File: src/rtl/fifo_drain_pkg.sv
// fifo_drain_pkg: shared types and constants for the two-source FIFO drain arbiter.
package fifo_drain_pkg;

  // Arbiter states: waiting for work, or holding a grant on one of the sources.
  typedef enum logic [1:0] {
    IDLE   = 2'd0,
    GRANT0 = 2'd1,
    GRANT1 = 2'd2
  } state_t;

  // Source identifiers carried on m_src.
  localparam logic SRC0 = 1'b0;
  localparam logic SRC1 = 1'b1;

endpackage

File: src/rtl/fifo_drain_arb_out.sv
// drain_out_reg: single-entry output register (data, source id, last flag).
// The slot is free when it is empty or its current beat is taken this cycle,
// which lets a new beat load in the same cycle the old one is handed off.
module drain_out_reg
  import fifo_drain_pkg::*;
#(
  parameter int WIDTH = 32
) (
  input  logic             clk,
  input  logic             rst_n,
  input  logic             i_load,
  input  logic [WIDTH-1:0] i_data,
  input  logic             i_src,
  input  logic             i_last,
  input  logic             i_ready,
  output logic             o_valid,
  output logic [WIDTH-1:0] o_data,
  output logic             o_src,
  output logic             o_last,
  output logic             o_slot_free
);

  logic             r_valid;
  logic [WIDTH-1:0] r_data;
  logic             r_src;
  logic             r_last;

  // Load a new beat when one is accepted; otherwise empty the slot once taken.
  always_ff @(posedge clk or negedge rst_n) begin
    if (!rst_n) begin
      r_valid <= 1'b0;
      r_data  <= '0;
      r_src   <= SRC0;
      r_last  <= 1'b0;
    end else if (i_load) begin
      r_valid <= 1'b1;
      r_data  <= i_data;
      r_src   <= i_src;
      r_last  <= i_last;
    end else if (i_ready) begin
      r_valid <= 1'b0;
    end
  end

  assign o_valid     = r_valid;
  assign o_data      = r_data;
  assign o_src       = r_src;
  assign o_last      = r_last;
  assign o_slot_free = !r_valid || i_ready;

endmodule

File: src/rtl/fifo_drain_arb.sv
// fifo_drain_arb: drains two FIFOs into one stream with round-robin grants of
// up to BURST_MAX beats, tagging each beat with its source and marking the
// final beat of a full burst.
// Optional feature macro: DRAIN_ARB_STATS_EN adds saturating per-source
// delivered-beat counters on stat_cnt0 / stat_cnt1.
module fifo_drain_arb
  import fifo_drain_pkg::*;
#(
  parameter int WIDTH     = 32,
  parameter int BURST_MAX = 4,
  parameter int CNT_W     = 16
) (
  input  logic             clk,
  input  logic             rst_n,
  input  logic             enable_signal,
  input  logic             s0_valid,
  input  logic [WIDTH-1:0] s0_data,
  output logic             s0_ready,
  input  logic             s1_valid,
  input  logic [WIDTH-1:0] s1_data,
  output logic             s1_ready,
  output logic             m_valid,
  output logic [WIDTH-1:0] m_data,
  output logic             m_src,
  output logic             m_last,
  input  logic             m_ready,
  output logic             busy
`ifdef DRAIN_ARB_STATS_EN
  ,
  output logic [CNT_W-1:0] stat_cnt0,
  output logic [CNT_W-1:0] stat_cnt1
`endif
);

  localparam int CNT_BW = $clog2(BURST_MAX + 1);
  localparam logic [CNT_BW-1:0] BURST_LIM = CNT_BW'(BURST_MAX);

  state_t            r_state;
  state_t            w_state_nxt;
  logic [CNT_BW-1:0] r_cnt;
  logic [CNT_BW-1:0] w_cnt_nxt;
  logic [CNT_BW-1:0] w_cnt_inc;
  logic              r_last_src;
  logic              w_last_src_nxt;
  logic              w_slot_free;
  logic              w_gnt_src;
  logic              w_gnt_valid;
  logic              w_oth_valid;
  logic              w_acc;
  logic              w_final;
  logic [WIDTH-1:0]  w_acc_data;

  // A zero-width counter or empty burst is not a meaningful configuration.
  if (BURST_MAX < 1 || CNT_W < 1) begin : g_bad_params
  end

  assign s0_ready = (r_state == GRANT0) && w_slot_free && enable_signal;
  assign s1_ready = (r_state == GRANT1) && w_slot_free && enable_signal;

  // Decode the granted source, the accept and whether it closes a full burst.
  always_comb begin
    w_gnt_src   = (r_state == GRANT1) ? SRC1 : SRC0;
    w_gnt_valid = (w_gnt_src == SRC1) ? s1_valid : s0_valid;
    w_oth_valid = (w_gnt_src == SRC1) ? s0_valid : s1_valid;
    w_acc_data  = (w_gnt_src == SRC1) ? s1_data  : s0_data;
    w_acc       = (s0_valid && s0_ready) || (s1_valid && s1_ready);
    w_cnt_inc   = r_cnt + CNT_BW'(1);
    w_final     = w_acc && (w_cnt_inc == BURST_LIM);
  end

  // Next grant, burst count and round-robin pointer.
  always_comb begin
    w_state_nxt    = r_state;
    w_cnt_nxt      = r_cnt;
    w_last_src_nxt = r_last_src;
    case (r_state)
      IDLE: begin
        w_cnt_nxt = '0;
        if (enable_signal) begin
          if (s0_valid && s1_valid) begin
            w_state_nxt = (r_last_src == SRC1) ? GRANT0 : GRANT1;
          end else if (s0_valid) begin
            w_state_nxt = GRANT0;
          end else if (s1_valid) begin
            w_state_nxt = GRANT1;
          end
        end
      end
      GRANT0, GRANT1: begin
        if (!enable_signal) begin
          w_state_nxt = IDLE;
          w_cnt_nxt   = '0;
        end else if (w_final || !w_gnt_valid) begin
          // Burst over: prefer the other source, else restart on this one.
          w_cnt_nxt      = '0;
          w_last_src_nxt = w_gnt_src;
          if (w_oth_valid) begin
            w_state_nxt = (w_gnt_src == SRC1) ? GRANT0 : GRANT1;
          end else if (w_gnt_valid) begin
            w_state_nxt = r_state;
          end else begin
            w_state_nxt = IDLE;
          end
        end else if (w_acc) begin
          w_cnt_nxt = w_cnt_inc;
        end
      end
      default: begin
        w_state_nxt = IDLE;
        w_cnt_nxt   = '0;
      end
    endcase
  end

  // Arbiter state register; source 0 wins the first contested grant after reset.
  always_ff @(posedge clk or negedge rst_n) begin
    if (!rst_n) begin
      r_state    <= IDLE;
      r_cnt      <= '0;
      r_last_src <= SRC1;
    end else begin
      r_state    <= w_state_nxt;
      r_cnt      <= w_cnt_nxt;
      r_last_src <= w_last_src_nxt;
    end
  end

  drain_out_reg #(
    .WIDTH (WIDTH)
  ) u_out (
    .clk         (clk),
    .rst_n       (rst_n),
    .i_load      (w_acc),
    .i_data      (w_acc_data),
    .i_src       (w_gnt_src),
    .i_last      (w_final),
    .i_ready     (m_ready),
    .o_valid     (m_valid),
    .o_data      (m_data),
    .o_src       (m_src),
    .o_last      (m_last),
    .o_slot_free (w_slot_free)
  );

  assign busy = (r_state != IDLE) || m_valid;

`ifdef DRAIN_ARB_STATS_EN
  logic [CNT_W-1:0] r_stat0;
  logic [CNT_W-1:0] r_stat1;

  // Count delivered beats per source, holding at all-ones.
  always_ff @(posedge clk or negedge rst_n) begin
    if (!rst_n) begin
      r_stat0 <= '0;
      r_stat1 <= '0;
    end else if (m_valid && m_ready) begin
      if (m_src == SRC0) begin
        if (r_stat0 != '1) r_stat0 <= r_stat0 + CNT_W'(1);
      end else begin
        if (r_stat1 != '1) r_stat1 <= r_stat1 + CNT_W'(1);
      end
    end
  end

  assign stat_cnt0 = r_stat0;
  assign stat_cnt1 = r_stat1;
`else
  // Statistics disabled: no counters and no statistics ports.
`endif

endmodule

File: config.mk
export PLATFORM = asap7
export DESIGN_NAME = fifo_drain_arb
export DESIGN_NICKNAME = d
export VERILOG_FILES = /design/src/rtl/fifo_drain_pkg.sv /design/src/rtl/fifo_drain_arb_out.sv /design/src/rtl/fifo_drain_arb.sv
export SDC_FILE = /design/constraint.sdc
export NUM_CORES = 1
export LEC_CHECK = 0
export BUFFER_PORTS_ARGS = -buffer_cell BUFx2_ASAP7_75t_R
export CAP_MARGIN = 5
export CORE_UTILIZATION = 51
export CORNER = TC
export DETAILED_ROUTE_END_ITERATION = 6
export PLACE_DENSITY = 0.84
export SLEW_MARGIN = 20
export SYNTH_ARGS = -nofsm -noshare
export SYNTH_HDL_FRONTEND = slang
export SYNTH_SLANG_ARGS = --single-unit
File: constraint.sdc
# times in ps, capacitances in fF
create_clock -name clk -period 350 [get_ports clk]
set_input_delay 17.5 -clock clk [delete_from_list [all_inputs] [get_ports clk]]
set_output_delay 17.5 -clock clk [all_outputs]
set_load 1 [all_outputs]
* Word level (Yosys, flattened, before mapping)
Index checks and enable logic that the tools add are counted.
Operators by class: $add $sub $neg 1, equality and inequality tests 8, muxes and demuxes 21, reduce and logical (&&, ||, !) cells 20
Operators by type and width (number):
- $mux W32 | 1
- $mux W2 | 10
- $mux W3 | 4
- $logic_and A1 B1 Y1 | 8
- $ne A4 B4 Y1 const B | 2
- $mux W1 | 5
- $logic_or A1 B1 Y1 | 4
- $ne A4 B3 Y1 const B | 1
- $pmux W2 S2 | 1
- $reduce_and A4 Y1 | 1
- $reduce_bool A2 Y1 | 2
- $add A3 B1 Y3 const B | 1
- $eq A3 B3 Y1 const B | 1
- $ne A3 B3 Y1 const B | 1
- $reduce_and A3 Y1 | 1
- $eq A2 B1 Y1 const B | 1
- $eq A2 B2 Y1 const B | 1
- $logic_not A1 Y1 | 2
- $logic_not A2 Y1 | 1
- $ne A2 B2 Y1 const B | 1
- $reduce_or A2 Y1 | 1
Storage, ports and cells: flip-flop bits (word level) 41, output and inout port bits 38, word-level logic and storage cells 57

* Longest topological paths before layout
Gate-level depths: netlist (run 1).
depth in word-level cells 11, depth in mapped cells 8

* Modules after synthesis
From an unflattened synthesis (run 1), not the netlist that was laid out.
Second synthesis, totals: cell total of the unflattened synthesis 283, area, all modules 36.027 µm²
Modules (own cells, without submodules):
- drain_out_reg | instances 1, cells an instance 149, area an instance 22.045 µm², sequential area each 13.268 µm²
- fifo_drain_arb | instances 1, cells an instance 134, area an instance 13.982 µm², sequential area each 2.274 µm²

* Worst setup path after synthesis (run 1)
Ideal clock, no wire load.
path kind register to register, start reg r_state[1], end reg r_state[0], library setup time 18.7 ps, arrival 241.9 ps, data required time 331.3 ps, slack 89.4 ps, cell stages (with the launch flop) 8, buffers on the path 1, path through DFFASRHQNx1 BUFx12f INVx6 AND3x1 OA21x2 OA31x2 AND4x1 AO21x2
Between the ends: cells in the longest elaborated chain, start to end 9, elaborated cells on any way between the ends 27
RTL lines:
- start, declared | RTL line fifo_drain_arb.sv:38 | state_t r_state;
- start signal, assigned | RTL line fifo_drain_arb.sv:122 | r_state <= w_state_nxt;
- $eq A2 B1 Y1 or $eq A2 B2 Y1 (tied branches)
- $logic_and A1 B1 Y1, on equally long branches (2 in a row) | RTL line fifo_drain_arb.sv:57, fifo_drain_arb.sv:58
- $logic_and A1 B1 Y1 | RTL line fifo_drain_arb.sv:66 | w_acc = (s0_valid && s0_ready) || (s1_valid && s1_ready);
- $logic_or A1 B1 Y1 | RTL line fifo_drain_arb.sv:66
- $logic_and A1 B1 Y1 | RTL line fifo_drain_arb.sv:68 | w_final = w_acc && (w_cnt_inc == BURST_LIM);
- $logic_or A1 B1 Y1 | RTL line fifo_drain_arb.sv:93 | end else if (w_final || !w_gnt_valid) begin
- $ne A3 B3 Y1 (no line)
- $reduce_and A4 Y1 (no line)
Several ways; a longest one is shown, not always the timed one. The select of a mux whose other input is x is not followed. A chain may end at the register's enable or synchronous reset.

* Final worst setup path (run 1)
start reg r_state[1], end reg u_out.r_data[31] (netlist: u_out.o_data[31])
Between the ends: cells in the longest elaborated chain, start to end 5, elaborated cells on any way between the ends 11
RTL lines:
- $eq A2 B1 Y1 or $eq A2 B2 Y1 (tied branches) | RTL line fifo_drain_arb.sv:57, fifo_drain_arb.sv:58, fifo_drain_arb.sv:62
- $logic_and A1 B1 Y1, on equally long branches (2 in a row) | RTL line fifo_drain_arb.sv:57, fifo_drain_arb.sv:58
- $logic_and A1 B1 Y1 | RTL line fifo_drain_arb.sv:66
- $logic_or A1 B1 Y1 | RTL line fifo_drain_arb.sv:66
- end signal, assigned | RTL line fifo_drain_arb_out.sv:37 | r_data <= i_data;
- end, declared | RTL line fifo_drain_arb_out.sv:24 | logic [WIDTH-1:0] r_data;
Several ways; a longest one is shown, not always the timed one.

==> metrics.txt, run 1 <==
status=completed; Fin. Hold Viols=0; gp weighted congestion=0.519; Internal=477 uW; die height=~10 um; post-synth top area share=a little over two fifths; CTS Root Cell=BUFx2; #FFs+latches synth=about 40; cell area after synthesis=between 30 and 40 um2; drt initial violations=74; post-synthesis cell type count=27; fin crit period=292 ps; Die Wd=roughly 10 um; worst-path maximum fanout=72; Buffers on Ports=~110; vias per cell=between 6 and 7; Synth Warn #=1; worst r2r src=r_state[1]; period utilization=approximately 83%; Antenna diodes=0; Rel. slew slack=between 40% and 50%; area grow syn2layout=36.8%; Congestion Overflow GR=0; Core ar.=just under 70 um2; final-layout fill cell count=roughly 350; vias in the first global route=about 3,000; clock power share=under 10%; Synth area leaders=DFFASRHQNx1, AND3x1, OA21x2; Worst Skew=5.96 ps; setup tns final=0 ps; cell area power density=roughly 16,000 nW/um2; Sink Count=41; capturing point of the worst reg2reg path=u_out.o_data[31]; CP Launch Type=flip-flop; DRC Markers=0; Worst IR Drop VDD=0.00358 V; Vias=slightly above 3,000; die area=108 um2; IO Count=about 110; first-pass GRT wire length=1350 um; total track usage=a little under a tenth; H-tree Lvls=2; Starting Density=between 50% and 60%; layout net count=between 500 and 600; Layout Utilization=72.8%; post-cts hold buffer count=35; WP data required=approximately 390 ps; R2R setup slack=just under 60 ps; Hold WC Path Type=input pin to async pin; Combinational Power Share=a little under three fifths; Power, Total=767 uW; final setup fails=0; fmax=about 3400 MHz; Max Cap Violations=0; WL/cell=1.59 um; register area=about 16 um2; final WL=818 um; post-route ant nets=0; DP Wirelength=approximately 560 um; Synth area leader=DFFASRHQNx1; CTS resizes=0; Worst Tran Pin Value=about 190 ps; Worst Reg-to-Reg Cells=6; Max Buffers Root-to-Sink=2; Seq/Total Area, Yosys=43.1%; CTS Buf Count=5; RSZ-0062 raised after global routing=no; switching pwr=between 200 and 300 uW; Switching Share=37.8%; largest net degree at the start of global routing=73; # Post-CTS Setup Buffers=0; Synth Instances=277; footprint of the multi-input gates=around 16 um2; share of cells above drive strength 1=between 40% and 50%; Leak=roughly 0.035 uW; crit path kind=flip-flop to flip-flop; register share of total power=between 30% and 40%; Max Slew Vio Count=0; CTS tree=done; Pre-Repair DR Iteration Count=2; Reg clk slew, reported paths=38 ps; Post-Synthesis Mean Instance Area=between 0.1 and 0.15 um2; CP Capture Type=flip-flop; Rows=30; critical path data arrival time=about 330 ps; clock latency on the worst-skew pair=between 50 and 60 ps
[synthesized netlist by cell type]
library cell	n
NOR3x1	1
BUFx3	4
AND5x2	1
AO32x1	1
BUFx2	15
BUFx12f	2
NOR2x1	5
AO21x1	35
AND2x2	2
OA21x2	35
INVx2	1
OR3x1	1
AND3x1	41
OA211x2	2
NAND2x1	33
AND4x1	1
TIEHIx1	1
OA31x2	1
BUFx6f	1
AOI21x1	4
XOR2x2	1
DFFASRHQNx1	41
INVx6	1
AO21x2	2
NAND2x2	1
INVx1	39
OAI21x1	5
[state kept, by name, summed over array words and instances (netlist names)]
register / count
r_cnt: 3
r_last_src: 1
r_state: 2
u_out.o_data: 32
u_out.o_last: 1
u_out.o_src: 1
u_out.o_valid: 1
[cells by family after synthesis]
group,count (synthesis),synth area share [%]
compound gates,85,23.4
xor+xnor,1,0.445
buf+inv,63,11.1
flops,41,43.1
other cells,1,0.121
simple gates,86,21.8
[routing by layer]
| metal | wire length (um) | GRT usage [%] | vias up |
|---|---|---|---|
| M1 | - | - | 1213 |
| M2 | 306 | 21.5 | 1561 |
| M3 | 361 | 17.3 | 241 |
| M4 | 91 | 3.77 | 65 |
| M5 | 59 | 4.88 | 0 |
| M6 | 0 | 0 | 0 |
| M7 | 0 | 0 | - |
[area by class of cell]
type | count | area share, %
flip-flops and latches | 41 | 31.5
clock buffers | 7 | 1.24
repair buffers | 150 | 22.7
well taps | 60 | 3.55
tie cells | 41 | 3.63
clock inverters | 1 | 0.148
inverters | 41 | 3.81
multi-input cells | 172 | 33.4
[worst max path at each step]
stage	from	endpoint	slack (ps)	depth (start not counted)
5_1_grt	r_state[0]	r_state[1]	54	6
4_1_cts	r_state[0]	r_state[1]	63	6
6_report	r_state[1]	u_out.o_data[31]	58	6
3_3_place_gp	r_state[1]	r_cnt[1]	74	6
2_1_floorplan	r_state[1]	r_state[0]	89	7
3_5_place_dp	r_state[1]	r_cnt[2]	72	6
[layout by cell type, fill, tap and decap left out, drive strengths merged]
cell,count
AND2,2
AND3,41
AND4,1
AND5,1
AO21,37
AO32,1
AOI21,4
BUF,157
DFFASRHQN,41
INV,42
NAND2,34
NOR2,5
NOR3,1
OA21,35
OA211,2
OA31,1
OAI21,5
OR3,1
TIEHI,41
XOR2,1
[stage by stage]
step | std cells | worst slack, ps | cell area [um2] | hold slack [ps]
floorplan | 317 | 89.4 | 37.8 | -9.17
global placement | 468 | 74.4 | 46.0 | 32.3
detailed placement | 468 | 71.5 | 46.0 | 32.6
CTS | 511 | 63.4 | 49.2 | 0.305
global route | 513 | 53.9 | 49.3 | 4.61
finish | 513 | 58.4 | 49.3 | 4.51
[critical path, stage by stage (launching register included)]
cell and delay (ps):
DFFASRHQNx1 81, BUFx3 36, AND3x1 33, OAI21x1 13, BUFx10 37, NAND2x1 26
OA21x2 25
[power groups by stage]
stage | sequential (uW) | clock [uW] | combinational (uW)
global placement | 266 | 0 | 418
finish | 262 | 73.0 | 433
floorplan | 258 | 0 | 344
global route | 266 | 78.5 | 455
CTS | 262 | 73.4 | 432
detailed placement | 267 | 0 | 422
(Power assumes the default switching activity.)
==> run 2: changes to the inputs <==
clock period = 270 ps   (was 350 ps; I/O delays follow)
==> run 2 against run 1 <==
Sequential power grew 28%. Combinational power grew 41%. First-iteration DRC count shrank 9.5%. Die area unchanged. Clock power grew 29%. Largest power group unchanged. Sequential share of layout area down 1.5 points.
==> metrics.txt, run 2 (synthesis gave the netlist of run 1 again) <==
Starting Density=a little over half; vias per cell=6.12; Rel. slew slack=a little over half; area grow syn2layout=43.4%; Internal=~650 uW; worst hold path depth=4; Die Wd=between 10 and 15 um; Worst Tran Pin Value=around 140 ps; critical path data arrival time=308 ps; Slowest-stage cell, CP=DFFASRHQNx1; WL/cell=around 1.7 um; Worst IR Drop VDD=0.00537 V; switching pwr=between 300 and 400 uW; Switching Share=a little under two fifths; fmax=3770 MHz; Rows=30; share of cells above drive strength 1=approximately 48%; Max Buffers Root-to-Sink=2; Vias=around 3,300; Hold WC Path Type=input pin to flip-flop; Pre-Repair DR Iteration Count=3; CTS Buf Count=5; DRC Markers=0; Antenna diodes=0; Fin. Hold Viols=0; R2R setup slack=about 4.6 ps; final WL=891 um; CP Launch Type=flip-flop; Congestion Overflow GR=0; crit path kind=flip-flop to flip-flop; max FFs per register=32; Max Cap Violations=0; fin crit period=between 200 and 300 ps; layout net count=546; status=completed; clock power share=9.1%; IO Count=approximately 110; CP Cell Sequence=BUFx6f > AND3x1 > OA21x2 > OA31x2 > AND4x1 > AO21x2; CTS tree=done; first-pass GRT wire length=approximately 1400 um; critical path's largest stage delay=84 ps; total track usage=under 10%; Worst Skew=~4.9 ps; period utilization=98.3%; worst-path maximum fanout=5; WP data required=between 300 and 400 ps; WL M4=114 um; clock latency on the worst-skew pair=between 50 and 60 ps; capturing point of the worst reg2reg path=r_state[0]; Combinational Power Share=around three fifths; CTS Root Cell=BUFx2; most common cell after layout, fill and taps aside=BUFx2; Max Slew Vio Count=0; Placed Area=around 47 um2; CP Capture Type=flip-flop; Core ar.=a little under 70 um2; gp weighted congestion=roughly 0.5; register share of total power=32.3%; drt initial violations=67; Layout Utilization=between 70 and 80%; most frequent cells in the layout=BUFx2, DFFASRHQNx1, TIEHIx1, AND3x1, INVx1; worst r2r src=r_state[1]; H-tree Lvls=2; cell area power density=approximately 20,000 nW/um2; min-delay src=s1_data[9]; final setup fails=0; die area=about 110 um2; WL M3=roughly 420 um; largest net degree at the start of global routing=34; post-route ant nets=0; Worst Reg-to-Reg Cells=6; die height=10.4 um; design area=51.7 um2; DP Wirelength=around 610 um; Buffers on Ports=between 100 and 150; wire length on M2=roughly 310 um; Sink Count=41; Leak=approximately 0.039 uW; final-layout fill cell count=around 360; vias in the first global route=around 3,000; Reg clk slew, reported paths=~38 ps; hold worst-path end=u_out.o_data[9]
[run 2: cell count changes in the layout (fill, tap and decap cells not counted)]
cell and change:
BUFx10 +1, BUFx3 +12, AND3x2 +1, BUFx4f +4
BUFx6f +2, BUFx2 +5, AND3x1 -1
[run 2: timing repair]
item | 4_1_cts | 5_1_grt
pin swaps | 0 | 1
setup buffers | 2 | 5
gates cloned | 0 | 5
resized for setup | 0 | 7
hold buffers | 40 | 1
hold endpoints to repair | 64 | 1
endpoints found under the setup margin | 23 | 31
[run 2: layout make-up]
type,instances,area (um2),area share (%)
tie cells,41,1.79,3.47
flip-flops and latches,41,15.5,30.0
multi-input cells,172,16.5,31.9
repair buffers,174,13.6,26.2
clock buffers,7,0.612,1.18
inverters,41,1.88,3.64
well taps,60,1.75,3.38
clock inverters,1,0.0729,0.141
[run 2: power groups by stage]
stage	Sequential, uW	Clock (uW)	Combinational, uW
2_1_floorplan	335	0	445
3_3_place_gp	344	0	556
3_5_place_dp	346	0	563
4_1_cts	338	95.0	582
5_1_grt	340	99.9	639
6_report	336	94.5	610
[run 2: metal layers]
| metal | share of wire, % | global-route usage, % |
|---|---|---|
| M7 | 0 | 0 |
| M6 | 0 | 0 |
| M5 | 4.9 | 3.27 |
| M4 | 13 | 3.66 |
| M3 | 47 | 18.8 |
| M2 | 35 | 21.0 |
[run 2: worst max path at each step]
| stage | cells after the start | start | slack [ps] | endpoint |
|---|---|---|---|---|
| after floorplan | 7 | r_state[1] | 9 | r_state[0] |
| after global placement | 6 | r_state[0] | 5 | r_state[0] |
| after detailed placement | 6 | r_state[0] | -1 | r_state[0] |
| after CTS | 6 | r_state[1] | 1 | r_state[0] |
| after global routing | 8 | r_state[0] | -1 | r_state[0] |
| final | 6 | r_state[1] | 5 | r_state[0] |
[run 2: metrics by stage]
stage                     setup TNS (ps)  setup WS [ps]  total power, uW  hold WS [ps]  instances
after global routing               -1.26          -1.26             1080          2.99        537
after global placement                 0           4.72              900          27.8        476
final                                  0           4.56             1040          5.71        537
after floorplan                        0           9.41              780         -13.2        317
after CTS                              0           1.04             1020         0.359        526
after detailed placement           -1.34          -1.34              908          28.6        476
[run 2: worst max-delay path, delay by kind of cell (launching register included)]
kind                   cells  cell delay, ps
AO/OA/AOI/OAI              3              79
AND/OR/NAND/NOR            2              61
flip-flops                 1              84
buffers and inverters      1              29
==> run 3: changes to the inputs <==
CORE_UTILIZATION = 46   (was 51)
HOLD_SLACK_MARGIN = 8.0   (was not set)
PLACE_DENSITY = 0.81   (was 0.84)
SKIP_LAST_GASP = 1   (was not set)
clock period = 220 ps   (was 270 ps; I/O delays follow)
==> run 3 against run 2 <==
Count of clock-buffer cells in the layout did not move. The flow now finishes with violations (setup timing). Final cell count increased by 12%. Critical path type unchanged. Largest power group unchanged. Final area grew 16%. Largest cell class is now buffers.
==> metrics.txt, run 3 (synthesis gave the netlist of run 1 again) <==
Crit path top cell by count=BUFx6f; CP Launch Type=flip-flop; Pre-Repair DR Iteration Count=3; status=finished with violations; Fin. Hold Viols=0; Worst Skew=7.27 ps; Leak=just over 0.05 uW; vias in the first global route=3,468; DP Wirelength=approximately 600 um; area grow syn2layout=65.9%; most common cell after layout, fill and taps aside=BUFx2; Max Buffers Root-to-Sink=2; placed cell count=approximately 500; critical path's largest stage delay=around 70 ps; WP data required=around 270 ps; final setup fails=44; clock latency on the worst-skew pair=between 50 and 60 ps; Hold WC Path Type=input pin to flip-flop; dpl ws=-38.1 ps; vias per cell=between 5 and 6; period utilization=118%; crit path capture=r_state[1]; Layout Cells excl Fill=about 600; violated checks=setup timing; CTS Root Cell=BUFx2; fin crit period=~260 ps; max FFs per register=32; register area=roughly 16 um2; die area=around 120 um2; Congestion Overflow GR=0; Placed Area=47.8 um2; Starting Density=a little under half; capturing point of the worst reg2reg path=r_state[1]; footprint of the multi-input gates=18.5 um2; H-tree Lvls=2; die height=between 10 and 15 um; RSZ-0062 raised after global routing=yes; drt initial violations=57; CP Capture Type=flip-flop; largest net degree at the start of global routing=42; Reg clk slew, reported paths=37 ps; CTS tree=done; design area=59.9 um2; Core ar.=roughly 76 um2; CP Launch Point=r_state[0]; worst r2r src=r_state[0]; WL/cell=about 1.7 um; first-pass GRT wire length=1600 um; worst-path maximum fanout=4; layout net count=around 610; R2R setup slack=-40 ps; DRC Markers=0; gp weighted congestion=roughly 0.51; fmax=slightly below 4000 MHz; post-route ant nets=0; Max Slew Vio Count=0; Max Cap Violations=0; IO Count=~110; Die Wd=between 10 and 15 um; crit path kind=flip-flop to flip-flop; Rel. slew slack=about 61%; cell area power density=24,000 nW/um2; GRT M3 Usage=between 20% and 30%; Worst Reg-to-Reg Cells=8; final WL=between 1000 and 1500 um; Sink Count=about 40; critical path data arrival time=about 310 ps; most frequent cells in the layout=BUFx2, DFFASRHQNx1, TIEHIx1, INVx1, AND3x1; grt peak-use layer=M2; Rows=32; share of cells above drive strength 1=59.9%; Slowest-stage cell, CP=DFFASRHQNx1; M2 Use GR=21.9%; Vias=3,570; Antenna diodes=0; Worst IR Drop VDD=approximately 0.0063 V; M4 track demand over resource=under 10%; total track usage=10.3%; CP Cell Sequence=BUFx6f > BUFx6f > NOR2x1 > AO32x1 > AOI21x1 > OA31x2 > OA211x2 > AO21x2; CTS Buf Count=5; Worst Setup Slack, final=-40.1 ps; Layout Utilization=78.7%; final-layout fill cell count=354; Buffers on Ports=between 100 and 150; Worst Tran Pin Value=approximately 130 ps
run 3: final cells by class:
cell class	instances	area share, %
tie cells	41	3.00
inverters	41	3.17
clock inverters	1	0.122
clock buffers	7	1.02
repair buffers	235	32.6
multi-input cells	172	31.0
well taps	64	3.12
flip-flops and latches	41	26.0
run 3: power by group:
part	switching, uW	internal [uW]
Combinational	381	501
Sequential	90.8	346
Clock	71.2	44.7
run 3: timing repair:
item	in CTS	in global routing
endpoints found under the hold margin	75	12
gates resized for setup	35	33
setup endpoints to repair	44	44
setup buffers	7	0
hold buffers	79	12
pin swaps	8	3
gates cloned	7	2
run 3: through the flow:
stage,TNS [ps],total power [uW],hold slack (ps)
after floorplan,-1041,967,-15.7
after global placement,-1208,1130,25.3
after detailed placement,-1339,1140,26.8
after CTS,-1310,1370,8.23
after global routing,-1677,1480,8.40
final,-1333,1430,10.4
run 3: routing by layer:
layer | vias to the layer above | wire, um
M2 | 1872 | 341
M7 | - | 0
M4 | 55 | 106
M3 | 261 | 510
M6 | 0 | 0
M5 | 0 | 55
M1 | 1382 | -
run 3: critical path, delay by kind of cell (launching register included):
family | cells | cell delay [ps]
compound gates | 5 | 133
flops | 1 | 71
simple gates | 1 | 10
buf+inv | 2 | 46
run 3: worst min path at each step:
| stage | startpoint | endpoint | slack [ps] | cells past startpoint |
|---|---|---|---|---|
| final | s0_data[9] | u_out.o_data[9] | 10 | 4 |
| after global routing | s0_data[5] | u_out.o_data[5] | 8 | 4 |
| after CTS | s0_data[11] | u_out.o_data[11] | 8 | 4 |
| after detailed placement | m_ready | u_out.o_valid | 27 | 2 |
| after global placement | m_ready | u_out.o_valid | 25 | 2 |
| after floorplan | rst_n | r_last_src | -16 | 0 |
